--- src/rtl/cache_arbiter_if.sv ---
// Bus bundle between the two L1 caches, the arbiter and the physical-memory port.
// The arbiter uses the slave view; the surrounding caches/memory use the master view.
interface cache_arbiter_if #(
  parameter int ADDR_W = 32,
  parameter int LINE_W = 256
);
  logic              i_pmem_read;
  logic [ADDR_W-1:0] i_pmem_address;
  logic [LINE_W-1:0] i_pmem_rdata;
  logic              i_pmem_resp;

  logic              d_pmem_read;
  logic              d_pmem_write;
  logic [ADDR_W-1:0] d_pmem_address;
  logic [LINE_W-1:0] d_pmem_wdata;
  logic [LINE_W-1:0] d_pmem_rdata;
  logic              d_pmem_resp;

  logic              pmem_read;
  logic              pmem_write;
  logic [ADDR_W-1:0] pmem_address;
  logic [LINE_W-1:0] pmem_wdata;
  logic [LINE_W-1:0] pmem_rdata;
  logic              pmem_resp;

  logic              busy;

  modport slave (
    input  i_pmem_read, i_pmem_address,
    input  d_pmem_read, d_pmem_write, d_pmem_address, d_pmem_wdata,
    input  pmem_rdata, pmem_resp,
    output i_pmem_rdata, i_pmem_resp,
    output d_pmem_rdata, d_pmem_resp,
    output pmem_read, pmem_write, pmem_address, pmem_wdata,
    output busy
  );

  modport master (
    output i_pmem_read, i_pmem_address,
    output d_pmem_read, d_pmem_write, d_pmem_address, d_pmem_wdata,
    output pmem_rdata, pmem_resp,
    input  i_pmem_rdata, i_pmem_resp,
    input  d_pmem_rdata, d_pmem_resp,
    input  pmem_read, pmem_write, pmem_address, pmem_wdata,
    input  busy
  );
endinterface

--- src/rtl/cache_arbiter.sv ---
// Round-robin arbiter sharing one physical-memory port between icache and dcache.
// Latches the granted request and holds it on the memory side until pmem_resp.
module cache_arbiter #(
  parameter int ADDR_W = 32,
  parameter int LINE_W = 256
) (
  input logic            clk,
  input logic            rst,
  cache_arbiter_if.slave bus
);

  typedef enum logic [1:0] {
    IDLE    = 2'd0,
    SERVE_I = 2'd1,
    SERVE_D = 2'd2
  } state_t;

  state_t            r_state;
  state_t            w_next;
  logic              r_last_grant;
  logic              r_write;
  logic [ADDR_W-1:0] r_addr;
  logic [LINE_W-1:0] r_wdata;

  logic w_i_req;
  logic w_d_req;
  logic w_grant;
  logic w_grant_d;
  logic w_serving;

  assign w_i_req = bus.i_pmem_read;
  assign w_d_req = bus.d_pmem_read | bus.d_pmem_write;

  // On a tie the side that did not win last time is granted.
  always_comb begin
    w_next    = r_state;
    w_grant   = 1'b0;
    w_grant_d = 1'b0;
    case (r_state)
      IDLE: begin
        if (w_i_req && w_d_req) begin
          w_grant   = 1'b1;
          w_grant_d = ~r_last_grant;
        end else if (w_i_req || w_d_req) begin
          w_grant   = 1'b1;
          w_grant_d = w_d_req;
        end
        if (w_grant) begin
          w_next = w_grant_d ? SERVE_D : SERVE_I;
        end
      end
      SERVE_I, SERVE_D: begin
        if (bus.pmem_resp) begin
          w_next = IDLE;
        end
      end
      default: w_next = IDLE;
    endcase
  end

  always_ff @(posedge clk or negedge rst) begin
    if (!rst) begin
      r_state <= IDLE;
    end else begin
      r_state <= w_next;
    end
  end

  // A dcache read+write collision is treated as a write-back.
  always_ff @(posedge clk or negedge rst) begin
    if (!rst) begin
      r_last_grant <= 1'b1;
      r_write      <= 1'b0;
      r_addr       <= '0;
      r_wdata      <= '0;
    end else if (w_grant) begin
      r_last_grant <= w_grant_d;
      r_write      <= w_grant_d & bus.d_pmem_write;
      r_addr       <= w_grant_d ? bus.d_pmem_address : bus.i_pmem_address;
      r_wdata      <= w_grant_d ? bus.d_pmem_wdata : '0;
    end
  end

  assign w_serving = (r_state == SERVE_I) || (r_state == SERVE_D);

  assign bus.pmem_read    = w_serving & ~r_write;
  assign bus.pmem_write   = w_serving & r_write;
  assign bus.pmem_address = r_addr;
  assign bus.pmem_wdata   = r_wdata;
  assign bus.busy         = w_serving;

  assign bus.i_pmem_resp  = (r_state == SERVE_I) & bus.pmem_resp;
  assign bus.d_pmem_resp  = (r_state == SERVE_D) & bus.pmem_resp;
  assign bus.i_pmem_rdata = bus.pmem_rdata;
  assign bus.d_pmem_rdata = bus.pmem_rdata;

endmodule

--- src/flat_wrapper.sv ---
// flat-port wrapper written by rule: the top's interface ports become plain ports
module cache_arbiter_flat 
#(
  parameter int ADDR_W = 32,
  parameter int LINE_W = 256
)
  (clk, rst, bus_i_pmem_read, bus_i_pmem_address, bus_d_pmem_read, bus_d_pmem_write, bus_d_pmem_address, bus_d_pmem_wdata, bus_pmem_rdata, bus_pmem_resp, bus_i_pmem_rdata, bus_i_pmem_resp, bus_d_pmem_rdata, bus_d_pmem_resp, bus_pmem_read, bus_pmem_write, bus_pmem_address, bus_pmem_wdata, bus_busy);
  cache_arbiter_if #(.ADDR_W(ADDR_W), .LINE_W(LINE_W)) bus_i ();
  input logic clk;
  input logic rst;
  input wire logic [$bits(bus_i.i_pmem_read)-1:0] bus_i_pmem_read;
  input wire logic [$bits(bus_i.i_pmem_address)-1:0] bus_i_pmem_address;
  input wire logic [$bits(bus_i.d_pmem_read)-1:0] bus_d_pmem_read;
  input wire logic [$bits(bus_i.d_pmem_write)-1:0] bus_d_pmem_write;
  input wire logic [$bits(bus_i.d_pmem_address)-1:0] bus_d_pmem_address;
  input wire logic [$bits(bus_i.d_pmem_wdata)-1:0] bus_d_pmem_wdata;
  input wire logic [$bits(bus_i.pmem_rdata)-1:0] bus_pmem_rdata;
  input wire logic [$bits(bus_i.pmem_resp)-1:0] bus_pmem_resp;
  output wire logic [$bits(bus_i.i_pmem_rdata)-1:0] bus_i_pmem_rdata;
  output wire logic [$bits(bus_i.i_pmem_resp)-1:0] bus_i_pmem_resp;
  output wire logic [$bits(bus_i.d_pmem_rdata)-1:0] bus_d_pmem_rdata;
  output wire logic [$bits(bus_i.d_pmem_resp)-1:0] bus_d_pmem_resp;
  output wire logic [$bits(bus_i.pmem_read)-1:0] bus_pmem_read;
  output wire logic [$bits(bus_i.pmem_write)-1:0] bus_pmem_write;
  output wire logic [$bits(bus_i.pmem_address)-1:0] bus_pmem_address;
  output wire logic [$bits(bus_i.pmem_wdata)-1:0] bus_pmem_wdata;
  output wire logic [$bits(bus_i.busy)-1:0] bus_busy;
  assign bus_i.i_pmem_read = bus_i_pmem_read;
  assign bus_i.i_pmem_address = bus_i_pmem_address;
  assign bus_i.d_pmem_read = bus_d_pmem_read;
  assign bus_i.d_pmem_write = bus_d_pmem_write;
  assign bus_i.d_pmem_address = bus_d_pmem_address;
  assign bus_i.d_pmem_wdata = bus_d_pmem_wdata;
  assign bus_i.pmem_rdata = bus_pmem_rdata;
  assign bus_i.pmem_resp = bus_pmem_resp;
  assign bus_i_pmem_rdata = bus_i.i_pmem_rdata;
  assign bus_i_pmem_resp = bus_i.i_pmem_resp;
  assign bus_d_pmem_rdata = bus_i.d_pmem_rdata;
  assign bus_d_pmem_resp = bus_i.d_pmem_resp;
  assign bus_pmem_read = bus_i.pmem_read;
  assign bus_pmem_write = bus_i.pmem_write;
  assign bus_pmem_address = bus_i.pmem_address;
  assign bus_pmem_wdata = bus_i.pmem_wdata;
  assign bus_busy = bus_i.busy;
  cache_arbiter #(.ADDR_W(ADDR_W), .LINE_W(LINE_W)) u_core (.clk(clk), .rst(rst), .bus(bus_i));
endmodule
--- config.mk ---
export PLATFORM = asap7
export DESIGN_NAME = cache_arbiter_flat
export DESIGN_NICKNAME = d
export VERILOG_FILES = /design/src/rtl/cache_arbiter_if.sv /design/src/rtl/cache_arbiter.sv /design/src/flat_wrapper.sv
export SDC_FILE = /design/constraint.sdc
export NUM_CORES = 1
export LEC_CHECK = 0
export BUFFER_PORTS_ARGS = -buffer_cell BUFx3_ASAP7_75t_R
export CORE_AREA = 1.2 1.2 45.9 46.1
export CORNER = WC
export DETAILED_ROUTE_END_ITERATION = 10
export DIE_AREA = 0 0 47.1 47.3
export PLACE_DENSITY = 0.35
export SYNTH_ARGS = -nofsm -noshare
export SYNTH_HDL_FRONTEND = slang
export SYNTH_SLANG_ARGS = --single-unit
--- constraint.sdc ---
# times in ps, capacitances in fF
create_clock -name clk -period 653 [get_ports clk]
set_input_delay 130.6 -clock clk [delete_from_list [all_inputs] [get_ports clk]]
set_output_delay 130.6 -clock clk [all_outputs]
set_load 2 [all_outputs]
After elaboration in Yosys (flattened, before gate mapping)
Cells that the tools add are included.
Operators by class
  muxes and demuxes: 14
  shift-type cells: 0
  add/subtract/negate cells: 0
  div/mod/pow operators: 0
  eq/ne operators: 4
  bitwise logic cells: 8
  $mul: 0
  order comparisons: 0
  reduce and logical (&&, ||, !) cells: 6
Operators with widths (number)
  2-to-1 mux 256 bit: 1
  2-to-1 mux 32 bit: 1
  2-to-1 mux 1 bit: 8
  2-to-1 mux 2 bit: 3
  bitwise AND 1 bit: 5
  inequality test 2 bit, second input constant: 2
  case mux 2 bit (2 select lines): 1
  equality test 2 x 1 -> 1 bit, second input constant: 1
  equality test 2 bit, second input constant: 1
  logical NOT 2 bit: 1
  logical OR 1 bit: 2
  inverter 1 bit: 2
  AND reduction 2 bit: 1
  OR reduction 2 bit: 1
  logical AND 1 bit: 1
  bitwise OR 1 bit: 1
Storage, ports and cells
  flip-flop bits (word level): 292
  bits in writable memories: 0
  word-level logic and storage cells: 37
  ROM bits: 0
  latch bits: 0
  memories: 0
  output and inout bits: 805
  bits of input ports: 582

Logic depth before layout (Yosys ltp)
Gate-level depths: netlist (run 1).
  word-level depth: 8
  mapped depth: 7
  depth with buffers taken out: 4

Worst setup path after synthesis (run 1)
OpenSTA, ideal clock, no wires.
  kind: input to register
  start point: input bus_d_pmem_write
  end point: register u_core.r_wdata[124] (netlist: u_core.bus.pmem_wdata[124])
  data arrival time: 351.7 ps
  stages: 6
  path buffers: 3
  data required time: 618.7 ps
  setup slack: 267.0 ps
  setup time: 34.3 ps
  cells stage by stage: NOR2x1 > AO21x1 > BUFx3 > BUFx3 > BUFx3 > AO22x2
Between the ends
  cells in the longest elaborated chain, start to end: 7
  elaborated cells between the ends (all ways): 12
  those cells by class: mux (9); bitwise (1); reduce/logical (2)
Ends and longest elaborated chain
  start: declaration: RTL line flat_wrapper.sv:14  | input wire logic [$bits(bus_i.d_pmem_write)-1:0] bus_d_pmem_write;
  bitwise OR 1 bit *: RTL line cache_arbiter.sv:32  | assign w_d_req = bus.d_pmem_read | bus.d_pmem_write;
  logical OR 1 bit: RTL line cache_arbiter.sv:44  | end else if (w_i_req || w_d_req) begin
  2-to-1 mux 1 bit: RTL line cache_arbiter.sv:44
  2-to-1 mux 1 bit: RTL line cache_arbiter.sv:41  | if (w_i_req && w_d_req) begin
  2-to-1 mux 1 bit (2 in series): RTL line cache_arbiter.sv:39  | case (r_state)
  2-to-1 mux 256 bit: RTL line cache_arbiter.sv:80  | r_wdata <= w_grant_d ? bus.d_pmem_wdata : '0;
  end signal: assignment: RTL line cache_arbiter.sv:80
  end: declaration: RTL line cache_arbiter.sv:23  | logic [LINE_W-1:0] r_wdata;
Mark *: on every way between the ends. The rest lies on a longest branch, timed or not. The select of a mux whose other input is x is not followed.
A chain may end at the register's enable or synchronous reset.

Worst setup path in the final report (run 1)
  start point: register u_core.r_state[1]
  end point: output bus_pmem_write
Between the ends
  cells in the longest elaborated chain, start to end: 3
  elaborated cells between the ends (all ways): 4
  those cells by class: eq/ne (2); bitwise (1); reduce/logical (1)
Ends and longest elaborated chain
  start: declaration: RTL line cache_arbiter.sv:18  | state_t r_state;
  start signal: assignment: RTL line cache_arbiter.sv:65  | r_state <= w_next;
  equality test 2 x 1 -> 1 bit or equality test 2 bit (tied branches): RTL line cache_arbiter.sv:84  | assign w_serving = (r_state == SERVE_I) || (r_state == SERVE_D);
  logical OR 1 bit *: RTL line cache_arbiter.sv:84
  bitwise AND 1 bit *: RTL line cache_arbiter.sv:87  | assign bus.pmem_write = w_serving & r_write;
  end: declaration: RTL line flat_wrapper.sv:24  | output wire logic [$bits(bus_i.pmem_write)-1:0] bus_pmem_write;
Mark *: on every way between the ends. The rest lies on a longest branch, timed or not.

==> key figures, run 1 <==
Power
  • Share of power burned in registers: 30.3%
  • Cell-internal power: 0.00148 W
  • Clock power share: 21.0%
  • Combinational share of power: 48.7%
  • Overall power: 0.00232 W
  • Leakage: 2620 nW
  • PwrDens: 8700 nW/um^2
  • Peak VDD IR: 2.67 mV
  • Sw frac: 36.1%
  • Sw Pwr: 0.000837 W

Route
  • DRC violations left: 0
  • Drt wl/cell: 4.85 um
  • DR vias: 15200
  • Antenna violation net count after detailed routing: 0
  • Vias/cell: 6.56
  • Total Routed Length: 11200 um
  • DRT iter0 DRCs: 218
  • First-pass DRT Iterations: 5

Logic synthesis
  • Register area share after synthesis: 51.2%
  • Cell Area, Synth: 216 um^2
  • Warning count from the yosys run: 1
  • Cell count after synthesis: 1510
  • Largest cells by area after synthesis: DFFASRHQNx1 (51%), BUFx2 (18%), AO22x2 (14%), INVx1 (6.0%), OA221x2 (3.3%)
  • Synth unique cells: 24
  • Register bit total from synthesis: 292
  • Average size of a mapped cell: 0.143 um^2
  • Area leader, netlist: DFFASRHQNx1
  • Post-synth top area share: 51.2%

Worst hold path
  • Hold Path Class: input pin to asynchronous set/reset pin

Setup path
  • Slowest stage delay, CP: 132 ps
  • CP top delay family: flip-flops
  • Critical path endpoint category: output port
  • WP depth: 3
  • Reg2reg path depth: 6
  • FF-to-FF End: u_core.bus.pmem_address[11]
  • CP Launch Type: flip-flop
  • Crit path DAT: 406 ps
  • Worst EP required: 522 ps
  • Reg-to-Reg Start: u_core.r_state[1]
  • R2R Setup Slk: 164 ps
  • Crit-path max FO: 7
  • CP cell instances: XOR2x2 -> AND2x2 -> BUFx3
  • Critical path class: flip-flop to output port
  • Slowest library cell on the worst path: DFFASRHQNx1
  • CP bufs+invs: 1

Clock network
  • Clock Tree Root: BUFx16f
  • CTS max path bufs: 3
  • Clk sink count: 292
  • Post-CTS Setup Repair Bufs: 0
  • Htree depth: 1
  • CTS tree: done
  • Num CTS Buffers: 23
  • Clk Latency, worst-skew pair: 119 ps
  • Cts repair resizes: 0
  • Clk pin slew, worst setup/hold paths: 21 ps

Global routing
  • Vias in the first global route: 13300
  • Largest net degree at the start of global routing: 83
  • First-pass GRT wire length: 13900 um
  • Total GRT Usage: 5.76%
  • Overflow after GRT: 0

STA
  • Fin. Hold Viols: 0
  • Min Hold Slack: 28.1 ps
  • Fmax: 1.86 GHz
  • Max-slew violations: 0
  • Number of setup violations in the final report: 0
  • Max Clock Skew: 10.6 ps
  • Max-slew headroom: 19.0%
  • Worst Slack Setup Final: 117 ps
  • Final cycle utilization of the critical path: 82.2%
  • Slew @ Worst Pin: 259 ps
  • RSZ-0062 raised after global routing: false
  • Tmin final: 536 ps
  • Setup tns final: 0 ps

Place
  • PortBufs: 618
  • Dpl ws: 137 ps
  • Area after DPL: 254 um^2
  • Post-DP HPWL: 9230 um
  • GP Congestion: 0.560

Floorplan
  • Initial Util: 10.9%
  • Die area: 2230 um^2
  • Cell Rows: 165
  • IO Count: 1387
  • Die width: 47.1 um
  • Height of the die: 47.3 um
  • Core Region: 1990 um^2

Layout
  • Layout net count: 2467
  • Proportion of layout cells with a drive suffix above 1: 49.3%
  • Layout area overhead: 23.3%
  • Final Cell Area: 266 um^2
  • Ant diodes: 0

Job
  • Maxcap violations: 0

Run status
  • Status: finished clean
[stage by stage]
stage	std cells	util (%)
2_1_floorplan	1801	-
3_3_place_gp	2272	12.8
3_5_place_dp	2272	12.8
4_1_cts	2315	13.4
5_1_grt	2315	13.4
6_report	2315	13.4
[worst register-to-register path: cells and delay by family (launching register included)]
family,cells,stage delay (ps)
and+or+nand+nor,1,51
buffers and inverters,2,132
DFF,1,132
AOI/OAI and AO/OA,3,164
[per-layer routing]
layer	global-route usage [%]	wire length [um]	up-vias
M1	-	-	4777
M2	10.1	3570	8098
M3	8.18	3670	1094
M4	6.86	2470	781
M5	3.07	1160	423
M6	1.81	349	22
M7	0	2	-
[power groups by stage]
stage          Clock (W)  Combinational, W  Sequential, W
2_1_floorplan          0          0.000759       0.000704
5_1_grt         0.000518           0.00122       0.000710
6_report        0.000488           0.00113       0.000702
4_1_cts         0.000503           0.00117       0.000702
3_3_place_gp           0           0.00117       0.000710
3_5_place_dp           0           0.00117       0.000709
[logic make-up (layout without fill, tap and decap cells)]
family	count (synthesis)	after routing	synth area share (%)
AOI/OAI and AO/OA	329	329	22.1
xor gates and xnor gates	1	1	0.0742
buffers and inverters	880	981	26.2
DFF	292	292	51.2
other	1	292	0.0202
and+or+nand+nor	7	7	0.310
[registers in the layout, summed over array words and instances, names as in the netlist]
register and cells:
u_core.bus.pmem_address 32, u_core.bus.pmem_wdata 256, u_core.r_last_grant 1, u_core.r_state 2, u_core.r_write 1
[layout by cell type (no fill, tap or decap), types with 2 or more instances in the layout]
cell,instances
AND3x1,2
BUFx16f,3
DFFASRHQNx1,292
BUFx3,625
BUFx10,2
INVx6,2
OA221x2,31
INVx1,294
TIEHIx1,292
AO21x1,33
BUFx8,2
AO22x1,47
INVx3,2
AND2x2,2
INVx4,3
AO21x2,2
AO22x2,210
BUFx6f,2
BUFx5,6
BUFx2,15
BUFx24,20
[how the worst max path moves through the flow]
stage | from | to | slack (ps)
after floorplan | bus_d_pmem_write | u_core.bus.pmem_wdata[124] | 267
after global placement | bus_d_pmem_write | u_core.bus.pmem_address[9] | 136
after detailed placement | bus_d_pmem_write | u_core.bus.pmem_address[9] | 137
after CTS | u_core.r_state[1] | bus_pmem_write | 88
after global routing | u_core.r_state[1] | bus_pmem_write | 88
final | u_core.r_state[1] | bus_pmem_write | 117
[synthesized netlist by cell type]
library cell	instances
BUFx2	541
INVx1	294
DFFASRHQNx1	292
AO22x2	210
AO22x1	47
BUFx3	39
AO21x1	35
OA221x2	31
BUFx6f	3
AND2x2	2
AND3x1	2
BUFx4f	2
AO32x1	1
AOI211x1	1
AOI21x1	1
BUFx12f	1
NAND2x1	1
NAND2x2	1
NOR2x1	1
OA211x2	1
OA21x2	1
OA22x2	1
TIEHIx1	1
XOR2x2	1
[cell type report]
cell class | count | area, um^2
fillers | 7694 | 1720
flip-flops and latches | 292 | 111
repair buffers | 645 | 56.7
multi-input cells | 337 | 48.7
inverters | 294 | 12.9
tie cells | 292 | 12.8
well taps | 413 | 12.0
clock buffers | 31 | 10.8
clock inverters | 11 | 1.87
[repair_timing]
action	CTS	global route
hold endpoints to repair	16	0
setup endpoints to repair	0	0
hold buffers	1	0
No activity file was read; power rests on OpenSTA's default activity.
==> inputs of run 2 (changes only) <==
CORE_AREA = 1.2 1.2 45.7 45.9   (was 1.2 1.2 45.9 46.1)
DIE_AREA = 0 0 46.9 47.1   (was 0 0 47.1 47.3)
PLACE_DENSITY = 0.36   (was 0.35)
clock period = 440 ps   (was 653 ps; I/O delays follow)
==> key figures, run 2 (synthesized netlist as in run 1, its figures left out) <==
Run status
  • Status: finished, violations left
  • Failing checks: setup timing

Floorplan
  • Die area: 2210 um^2 (-0.85%)
  • IO Count: 1387 (unchanged)
  • Height of the die: 47.1 um (-0.42%)
  • Die width: 46.9 um (-0.42%)
  • Cell Rows: 165 (unchanged)
  • Core Region: 1980 um^2 (-0.48%)
  • Initial Util: 10.9% (+0.053 points)

Clock network
  • Clk sink count: 292 (unchanged)
  • CTS max path bufs: 3 (unchanged)
  • Htree depth: 1 (unchanged)
  • Num CTS Buffers: 21 (-8.7%)
  • Clock Tree Root: BUFx16f
  • CTS tree: done
  • Clk Latency, worst-skew pair: 110 ps (-9 ps)
  • Clk pin slew, worst setup/hold paths: 22 ps (about the same)

Layout
  • Commonest cells after routing, fill and taps aside: BUFx3 (630), INVx1 (293), DFFASRHQNx1 (292), TIEHIx1 (292), BUFx2 (278)
  • Finished Layout Cells: 2604 (+12%)
  • Proportion of layout cells with a drive suffix above 1: 56.0% (+6.7 points)
  • Final Cell Area: 289 um^2 (+8.6%)
  • Multi-input logic area: 48.8 um^2 (+0.12%)
  • Ant diodes: 0 (unchanged)
  • Most common cell after layout, fill and taps aside: BUFx3
  • Util after Layout: 14.6% (+1.2 points)
  • Register Area: 111 um^2 (unchanged)
  • Layout area overhead: 33.9%
  • Fill cells: 7845 (+2.0%)
  • Layout net count: 2761 (+12%)
  • Number of flip-flops in the largest register: 256 (unchanged)

Route
  • First-pass DRT Iterations: 4 (-1)
  • Total Routed Length: 11300 um (+0.60%)
  • DR WL M3: 4280 um (+17%)
  • DR vias: 16300 (+7.5%)
  • Drt wl/cell: 4.34 um (-11%)
  • Vias/cell: 6.27 (-4.5%)
  • Wire length on M2: 3530 um (-1.1%)
  • Antenna violation net count after detailed routing: 0 (unchanged)
  • DRT iter0 DRCs: 215 (-1.4%)
  • DRC violations left: 0 (unchanged)
  • M4 WL: 2300 um (-6.6%)

Place
  • GP Congestion: 0.558 (-0.23%)
  • Area after DPL: 256 um^2 (+1.1%)
  • PortBufs: 618 (unchanged)
  • Placed cell count: 2299 (+1.2%)
  • Post-DP HPWL: 9520 um (+3.1%)

Power
  • Sw frac: 35.9% (-0.17 points)
  • Share of power burned in registers: 29.5% (-0.8 points)
  • Overall power: 0.00352 W (+52%)
  • Peak VDD IR: 4.31 mV (+61%)
  • PwrDens: 12200 nW/um^2 (+40%)
  • Combinational share of power: 52.1% (+3.4 points)
  • Sw Pwr: 0.00127 W (+51%)
  • Leakage: 2960 nW (+13%)
  • Clock power share: 18.4% (-2.6 points)
  • Cell-internal power: 0.00225 W (+53%)

Setup path
  • CP Launch Type: flip-flop
  • Reg-to-Reg Start: u_core.r_state[1]
  • Slowest library cell on the worst path: DFFASRHQNx1
  • Crit-path max FO: 3 (-4)
  • Critical path endpoint category: output port
  • Crit. Startpoint: u_core.r_state[1]
  • Worst EP required: 352 ps (-170 ps)
  • Crit path DAT: 366 ps (-39 ps)
  • Slowest stage delay, CP: 95 ps (-37 ps)
  • Critical path class: flip-flop to output port
  • CP cell instances: BUFx3 -> XOR2x2 -> AND2x2 -> BUFx6f

STA
  • Tmin final: 454 ps
  • Fmax: 2.20 GHz
  • Setup tns final: -53.2 ps (-53.2 ps)
  • Number of setup violations in the final report: 4 (+4)
  • Max-slew headroom: 25.0% (+6.0 points)
  • Fin. Hold Viols: 0 (unchanged)
  • Max Clock Skew: 6.67 ps (-3.94 ps)
  • RSZ-0062 raised after global routing: true
  • Max-slew violations: 0 (unchanged)
  • Slew @ Worst Pin: 240 ps (-19.2 ps)
  • Final cycle utilization of the critical path: 103%
  • Worst Slack Setup Final: -14.4 ps (-131 ps)

Job
  • Maxcap violations: 0 (unchanged)

Global routing
  • Vias in the first global route: 14600 (+9.7%)
  • Largest net degree at the start of global routing: 44 (-47%)
  • Overflow after GRT: 0 (unchanged)
  • First-pass GRT wire length: 14200 um (+1.8%)
  • Total GRT Usage: 5.80% (+0.034 points)

Worst hold path
  • Hold path start: bus_d_pmem_wdata[140]
  • Hold Path Class: input pin to flip-flop
run 2: cell count changes in the layout (fill, tap and decap cells not counted), sizes merged:
cell,before,now
INV,302,300
CKINVDC,3,2
BUF,676,968
run 2: layer usage:
metal	global-route usage [%]	vias to the layer above	share of wire (%)
M5	1.85	434	6.8
M4	6.45	773	20
M6	2.12	22	3.6
M3	9.43	1164	38
M2	10.1	8575	31
M1	-	5360	-
M7	0	-	0.018
run 2: through the flow:
stage / worst slack, ps / hold slack, ps
5_1_grt: -32.1 / 8.80
3_5_place_dp: 19.9 / 93.8
3_3_place_gp: 22.5 / 93.2
2_1_floorplan: 65.6 / 45.2
4_1_cts: -29.9 / 0.168
6_report: -14.4 / 16.4
run 2: layout make-up:
| cell class | count | area share [%] |
|---|---|---|
| tap | 413 | 4.16 |
| tie | 292 | 4.42 |
| clock inverter | 8 | 0.449 |
| clock buffer | 27 | 3.36 |
| timing repair buffer | 941 | 28.0 |
| sequential | 292 | 38.3 |
| multi-input combinational | 337 | 16.9 |
| inverter | 294 | 4.45 |
run 2: critical path: cells and delay by family, from the launching register on:
family | cells | cell delay (ps)
AND/OR/NAND/NOR | 1 | 36
buffers and inverters | 2 | 64
flip-flops | 1 | 95
XOR/XNOR | 1 | 58
run 2: what timing repair did:
item                                   in CTS  in global routing
hold buffers                              256                  0
gates resized for setup                     5                 44
endpoints found under the hold margin     296                  0
setup endpoints to repair                   5                122
cloned                                      0                  5
pin swaps                                   3                 15
setup buffers                               4                  7
run 2: power groups by stage:
| stage | logic (W) | registers [W] | clock network [W] |
|---|---|---|---|
| after floorplan | 0.00113 | 0.00104 | 0 |
| after global placement | 0.00179 | 0.00105 | 0 |
| after detailed placement | 0.00179 | 0.00105 | 0 |
| after CTS | 0.00184 | 0.00104 | 0.000664 |
| after global routing | 0.00198 | 0.00105 | 0.000685 |
| final | 0.00184 | 0.00104 | 0.000649 |
run 2: worst paths after layout:
kind | endpoint | slack, ps | cells past startpoint
setup / recovery | bus_pmem_read | -14 | 4
min in group asynchronous | u_core.bus.pmem_wdata[221] | 30 | 3
max in group asynchronous | u_core.bus.pmem_wdata[168] | 258 | 4
hold / removal | u_core.bus.pmem_wdata[140] | 16 | 2
hold reg to reg | u_core.bus.pmem_address[28] | 103 | 2
setup reg to reg | u_core.bus.pmem_wdata[67] | 11 | 7
